## src/rtl/mem_requester.sv

```systemverilog
// Single-outstanding memory requester: accepts one host command, drives a
// one-hot word select toward a memory responder, waits with timeout, returns a response.
module mem_requester #(
  parameter int ADDR_W  = 2,
  parameter int TIMEOUT = 15
) (
  input  logic                   clk_i,
  input  logic                   reset_i,
  input  logic                   cmd_valid_i,
  output logic                   cmd_ready_o,
  input  logic                   cmd_op_i,
  input  logic [ADDR_W-1:0]      cmd_addr_i,
  input  logic [7:0]             cmd_wdata_i,
  output logic [2**ADDR_W-1:0]   mem_select_o,
  output logic                   mem_op_o,
  output logic [7:0]             mem_wdata_o,
  input  logic [7:0]             mem_rdata_i,
  input  logic                   mem_valid_i,
  output logic                   rsp_valid_o,
  input  logic                   rsp_ready_i,
  output logic [7:0]             rsp_data_o,
  output logic                   rsp_err_o
);

  localparam int NSEL  = 2**ADDR_W;
  localparam int CNT_W = $clog2(TIMEOUT + 1);
  localparam logic [CNT_W-1:0] CNT_LAST = CNT_W'(TIMEOUT - 1);
  localparam logic [CNT_W-1:0] CNT_ONE  = CNT_W'(1);

  typedef enum logic [1:0] {
    S_IDLE,
    S_ISSUE,
    S_WAIT,
    S_RESP
  } state_e;

  state_e             state_q, state_d;
  logic               cmdOp_q, cmdOp_d;
  logic [ADDR_W-1:0]  cmdAddr_q, cmdAddr_d;
  logic [7:0]         cmdWdata_q, cmdWdata_d;
  logic [CNT_W-1:0]   waitCnt_q, waitCnt_d;
  logic [7:0]         rspData_q, rspData_d;
  logic               rspErr_q, rspErr_d;

  always_ff @(posedge clk_i) begin
    if (reset_i) begin
      state_q    <= S_IDLE;
      cmdOp_q    <= 1'b0;
      cmdAddr_q  <= '0;
      cmdWdata_q <= '0;
      waitCnt_q  <= '0;
      rspData_q  <= '0;
      rspErr_q   <= 1'b0;
    end else begin
      state_q    <= state_d;
      cmdOp_q    <= cmdOp_d;
      cmdAddr_q  <= cmdAddr_d;
      cmdWdata_q <= cmdWdata_d;
      waitCnt_q  <= waitCnt_d;
      rspData_q  <= rspData_d;
      rspErr_q   <= rspErr_d;
    end
  end

  // mem_valid is only looked at in WAIT; a completion on the last WAIT cycle beats the timeout
  always_comb begin
    state_d    = state_q;
    cmdOp_d    = cmdOp_q;
    cmdAddr_d  = cmdAddr_q;
    cmdWdata_d = cmdWdata_q;
    waitCnt_d  = waitCnt_q;
    rspData_d  = rspData_q;
    rspErr_d   = rspErr_q;
    case (state_q)
      S_IDLE: begin
        if (cmd_valid_i) begin
          cmdOp_d    = cmd_op_i;
          cmdAddr_d  = cmd_addr_i;
          cmdWdata_d = cmd_wdata_i;
          state_d    = S_ISSUE;
        end
      end
      S_ISSUE: begin
        waitCnt_d = '0;
        state_d   = S_WAIT;
      end
      S_WAIT: begin
        if (waitCnt_q != CNT_LAST) waitCnt_d = waitCnt_q + CNT_ONE;
        if (mem_valid_i) begin
          rspData_d = cmdOp_q ? mem_rdata_i : 8'h00;
          rspErr_d  = 1'b0;
          state_d   = S_RESP;
        end else if (waitCnt_q == CNT_LAST) begin
          rspData_d = 8'h00;
          rspErr_d  = 1'b1;
          state_d   = S_RESP;
        end
      end
      S_RESP: begin
        if (rsp_ready_i) state_d = S_IDLE;
      end
      default: state_d = S_IDLE;
    endcase
  end

  always_comb begin
    cmd_ready_o  = 1'b0;
    mem_select_o = '0;
    mem_op_o     = 1'b0;
    mem_wdata_o  = 8'h00;
    rsp_valid_o  = 1'b0;
    rsp_data_o   = 8'h00;
    rsp_err_o    = 1'b0;
    case (state_q)
      S_IDLE: cmd_ready_o = 1'b1;
      S_ISSUE, S_WAIT: begin
        mem_select_o[cmdAddr_q] = 1'b1;
        mem_op_o                = cmdOp_q;
        mem_wdata_o             = cmdWdata_q;
      end
      S_RESP: begin
        rsp_valid_o = 1'b1;
        rsp_data_o  = rspData_q;
        rsp_err_o   = rspErr_q;
      end
      default: cmd_ready_o = 1'b0;
    endcase
  end

endmodule

```

## config.mk

```make
export PLATFORM = ihp-sg13g2
export DESIGN_NAME = mem_requester
export DESIGN_NICKNAME = d
export VERILOG_FILES = /design/src/rtl/mem_requester.sv
export SDC_FILE = /design/constraint.sdc
export NUM_CORES = 1
export LEC_CHECK = 0
export ABC_CLOCK_PERIOD_IN_PS = 1040
export BUFFER_PORTS_ARGS = -buffer_cell sg13g2_buf_2
export CAP_MARGIN = 20
export CORE_ASPECT_RATIO = 0.6
export CORE_MARGIN = 20
export CORE_UTILIZATION = 30
export CTS_CLUSTER_SIZE = 5
export DETAILED_ROUTE_END_ITERATION = 8
export HOLD_SLACK_MARGIN = 0.1
export PLACE_DENSITY_LB_ADDON = 0.25
export RECOVER_POWER = 25
export SLEW_MARGIN = 20
export SYNTH_ARGS = -nofsm -noshare
export SYNTH_HDL_FRONTEND = slang
export SYNTH_SLANG_ARGS = --single-unit
export TNS_END_PERCENT = 5
```

## constraint.sdc

```tcl
create_clock -name clk_i -period 1.04 [get_ports clk_i]
set_input_delay 0.156 -clock clk_i [delete_from_list [all_inputs] [get_ports clk_i]]
set_output_delay 0.156 -clock clk_i [all_outputs]
set_load 0.01 [all_outputs]
```

== Word level (Yosys, flattened, before mapping) ==
Index checks and enable logic that the tools add are counted.
Storage, ports and cells
  input port bits: 24
  word-level logic and storage cells: 49
  output and inout port bits: 24
  flip-flop bits (word level): 26
Cells by class
  add/sub/neg operators: 1
  multiplexer cells: 21
  equality and inequality tests: 9
  $lt $le $gt $ge: 2
  reduce and logical (&&, ||, !) cells: 9
Operators by type and width (count)
  $mux W8: 5
  $mux W2: 4
  $mux W4: 2
  $pmux W2 S4: 1
  $pmux W4 S2: 1
  $mux W1: 7
  $ne A2 B2 Y1 const B: 3
  $reduce_and A2 Y1: 3
  $add A4 B1 Y4 const B: 1
  $eq A2 B2 Y1 const B: 2
  $eq A4 B4 Y1 const B: 1
  $ne A4 B4 Y1 const B: 1
  $reduce_bool A2 Y1: 2
  $lt A2 B3 Y1 const B: 1
  $ne A3 B3 Y1 const B: 1
  $reduce_and A3 Y1: 1
  $demux W1 S2: 1
  $eq A2 B1 Y1 const B: 1
  $ge A2 B1 Y1 const B: 1
  $logic_not A2 Y1: 1
  $reduce_or A2 Y1: 1
  $logic_and A1 B1 Y1: 1

== Longest topological paths before layout ==
  depth in word-level cells: 5
  gate-level depth with buffers: 6
  mapped depth without buffers: 4

== Least setup slack after synthesis ==
OpenSTA, ideal clock, no wires.
  kind: register to register
  start: reg state_q[1]
  end: reg rspData_q[0]
  cell stages (with the launch flop): 6
  library setup time: 0.117 ns
  path buffers: 1
  arrival: 0.735 ns
  required time: 0.923 ns
  setup slack: 0.188 ns
  clock period less this slack: 0.852 ns
  cell sequence: dfrbpq_1 -> buf_16 -> inv_8 -> nor4_2 -> and2_1 -> a21o_1
On the way
  word-level cells in the longest chain between the ends: 2
RTL lines
  start: declaration: line 37  | state_e state_q, state_d;
  start signal: assignment: line 55  | state_q <= state_d;
  $eq A2 B2 Y1: line 74  | case (state_q)
  $reduce_and A2 Y1 (no line)
  end signal: assignment: line 60  | rspData_q <= rspData_d;
  end: declaration: line 42  | logic [7:0] rspData_q, rspData_d;
Every way passes these cells.
A chain may end at the register's enable or synchronous reset.

== Final worst setup path ==
  start: reg state_q[1]
  end: out mem_select_o[0]
On the way
  word-level cells in the longest chain between the ends: 3
  elaborated cells between the ends (all ways): 4
  classes of those cells: eq/ne: 2; mux: 1; reduce/logical: 1
RTL lines
  $eq A2 B1 Y1 or $eq A2 B2 Y1 (tied branches): line 114  | case (state_q)
  $reduce_or A2 Y1 (*): line 114
  $mux W4 (*): line 114
  end: declaration: line 14  | output logic [2**ADDR_W-1:0] mem_select_o,
Mark *: on every way between the ends. The rest lies on a longest branch, timed or not.

==> metrics.md <==
| Metric | Value |
|---|---|
| Vias in the first global route | `1254` |
| Initial core utilization | `0.331` |
| Syn Inst Count | `153` |
| Pwr Total | `0.00207 W` |
| Crit start category | `flop` |
| Via-to-Cell Ratio | `4.85` |
| Clock transition at path regs | `0.05 ns` |
| CTS Buf Count | `5` |
| Max Transition Viols Final | `0` |
| Commonest non-fill, non-tap cells in the layout | `buf_2 (53), and2_1 (30), nand2_1 (28)` |
| Setup violations, final | `11` |
| Worst Tran Pin Value | `0.179 ns` |
| Die Wd | `158 um` |
| Residual DRC | `0` |
| Sink Count | `26` |
| Setup repair after global routing missed its margin | `true` |
| Via count | `1164` |
| Lkg Pwr | `280 nW` |
| Synth cell types | `28` |
| Fin. Hold Viols | `0` |
| Dpl cell area | `0.00308 mm^2` |
| Initial antenna violation count | `0` |
| Critical path type | `flop to primary output` |
| Type of the worst min-delay path | `input pin to flop` |
| PwrDens | `644 mW/mm^2` |
| Minimum hold slack | `0.114 ns` |
| Die Y | `111 um` |
| Drt wl/cell | `20.8 um` |
| Initial drt markers | `32` |
| Worst hold path depth | `2` |
| Commonest non-fill, non-tap cell in the layout | `buf_2` |
| Ports | `48` |
| Setup slack after layout | `-0.0268 ns` |
| GP Congestion | `0.453` |
| Die Footprint | `0.0175 mm^2` |
| Mean Syn Cell Area | `16.3 um^2` |
| Gr usage total | `0.0403` |
| Tap cells | `0` |
| HPWL after DPL | `4170 um` |
| Synth warn | `1` |
| Seq/Total Area, Yosys | `0.511` |
| Final core occ | `0.426` |
| Seq cells post-synth | `26` |
| CTS tree | `done` |
| Cell Rows | `17` |
| Critical path peak fanout | `5` |
| Area growth from synthesis to layout | `28.6%` |
| Fmax | `937 MHz` |
| FF-to-FF path depth | `6` |
| Clock root buffer | `buf_4` |
| Min cycle time layout | `1.07 ns` |
| H-tree depth | `2` |
| Status | `finished with violations` |
| Cell Area, Synth | `0.00249 mm^2` |
| Core ar. | `0.00753 mm^2` |
| Largest net degree at the start of global routing | `9` |
| Peak VDD IR | `6660 uV` |
| Pre-CTS setup slack | `0.0432 ns` |
| First-pass GRT wire length | `7740 um` |
| DRT Pass-1 Iters | `4` |
| Max-cap viol count | `0` |
| ANT nets after route | `0` |
| Crit path arrival time | `0.91 ns` |
| Clock Tree Buf Depth | `2` |
| Failing checks | `setup timing` |
| Port buffer count | `47` |
| Final Cycle Share | `1.03` |
| Ant. Diodes | `0` |
| Share of cells above drive strength 1 | `0.283` |
| CP required | `0.88 ns` |
| Cell area after layout | `0.00321 mm^2` |
| Rel. slew slack | `0.928` |
| Clock latency on the worst-skew pair | `0.20 ns` |
| Fin nets | `264` |
| Crit end category | `primary output` |
| Worst Skew | `0.00347 ns` |
| Post-Route WL | `4990 um` |
| Gr ovfl total | `0` |
| Max-fanout violation count | `0` |
==> per-layer routing <==
layer | up-vias | routed length (um) | global-route usage
Metal1 | 673 | - | -
Metal2 | 489 | 2860 | 0.0976
Metal3 | 2 | 2130 | 0.0669
Metal4 | 0 | 3 | 0
Metal5 | - | 0 | 0
==> registers in the layout, summed over array words and instances, names as in the netlist <==
signal	count
cmdAddr_q	2
cmdOp_q	1
cmdWdata_q	8
rspData_q	8
rspErr_q	1
state_q	2
waitCnt_q	4
==> synth_stat cells <==
master | n | area, um^2
nand3_1 | 3 | 27.2
a21oi_2 | 1 | 14.5
xor2_1 | 1 | 14.5
a21oi_1 | 18 | 163
nand2_1 | 28 | 203
buf_2 | 3 | 27.2
a22oi_1 | 1 | 10.8
nor4_1 | 1 | 10.9
nor2b_1 | 5 | 45.4
buf_8 | 1 | 23.6
a221oi_1 | 2 | 29.0
and2_1 | 31 | 281
nor3_1 | 1 | 9.07
buf_1 | 3 | 21.8
inv_8 | 1 | 18.1
dfrbpq_1 | 26 | 1270
buf_16 | 1 | 45.4
buf_4 | 1 | 14.5
nand3b_1 | 2 | 25.4
o21ai_1 | 4 | 36.3
inv_1 | 4 | 21.8
a21o_1 | 8 | 102
nor2_1 | 2 | 14.5
nor2_2 | 1 | 10.9
nor4_2 | 1 | 21.8
and3_1 | 1 | 12.7
or2_1 | 1 | 9.07
tiehi | 1 | 7.26
==> final timing paths <==
check | from | endpoint | slack [ns]
max | state_q[1] | mem_select_o[0] | -0.03
min | rsp_ready_i | state_q[1] | 0.11
max reg2reg | state_q[0] | waitCnt_q[2] | 0.05
min reg2reg | cmdWdata_q[3] | cmdWdata_q[3] | 0.30
==> timing repair <==
| item | in CTS | in global routing |
|---|---|---|
| setup buffers | 3 | 0 |
| pin swaps | 9 | 5 |
| hold buffers | 0 | 0 |
| gates resized for setup | 5 | 8 |
| endpoints found under the hold margin | 0 | 0 |
| setup endpoints to repair | 23 | 37 |
==> metrics by stage <==
| stage | setup TNS [ns] | std cells |
|---|---|---|
| final | -0.0882 | 240 |
| after global routing | -1.65 | 240 |
| after CTS | -0.185 | 240 |
| after detailed placement | 0 | 230 |
| after global placement | 0 | 230 |
| after floorplan | 0 | 178 |
==> cell families after synthesis <==
family                 Yosys count  synth area share
XOR/XNOR                         1           0.00582
flip-flops                      26             0.511
other                            1           0.00291
AO/OA/AOI/OAI                   34             0.143
buffers and inverters           14            0.0691
AND/OR/NAND/NOR                 77             0.269
==> where the power goes <==
part | total [W] | internal [W] | switching (W)
clock | 0.000399 | 0.000184 | 0.000215
combinational | 0.000237 | 0.000109 | 0.000129
sequential | 0.00143 | 0.00141 | 0.0000217
==> critical path, cell delays in order (launching register included) <==
cell      delay (ns)
dfrbpq_2        0.21
xor2_1          0.16
nor2b_2         0.15
nor2b_2         0.11
buf_2           0.09
==> area by class of cell <==
| class | count | area (um^2) |
|---|---|---|
| inverters | 5 | 39.9 |
| clock inverters | 2 | 10.9 |
| tie cells | 26 | 189 |
| clock buffers | 5 | 72.6 |
| multi-input cells | 112 | 1050 |
| repair buffers | 64 | 568 |
| flip-flops and latches | 26 | 1280 |
| fillers | 491 | 4320 |
No activity file was read; power rests on OpenSTA's default activity.
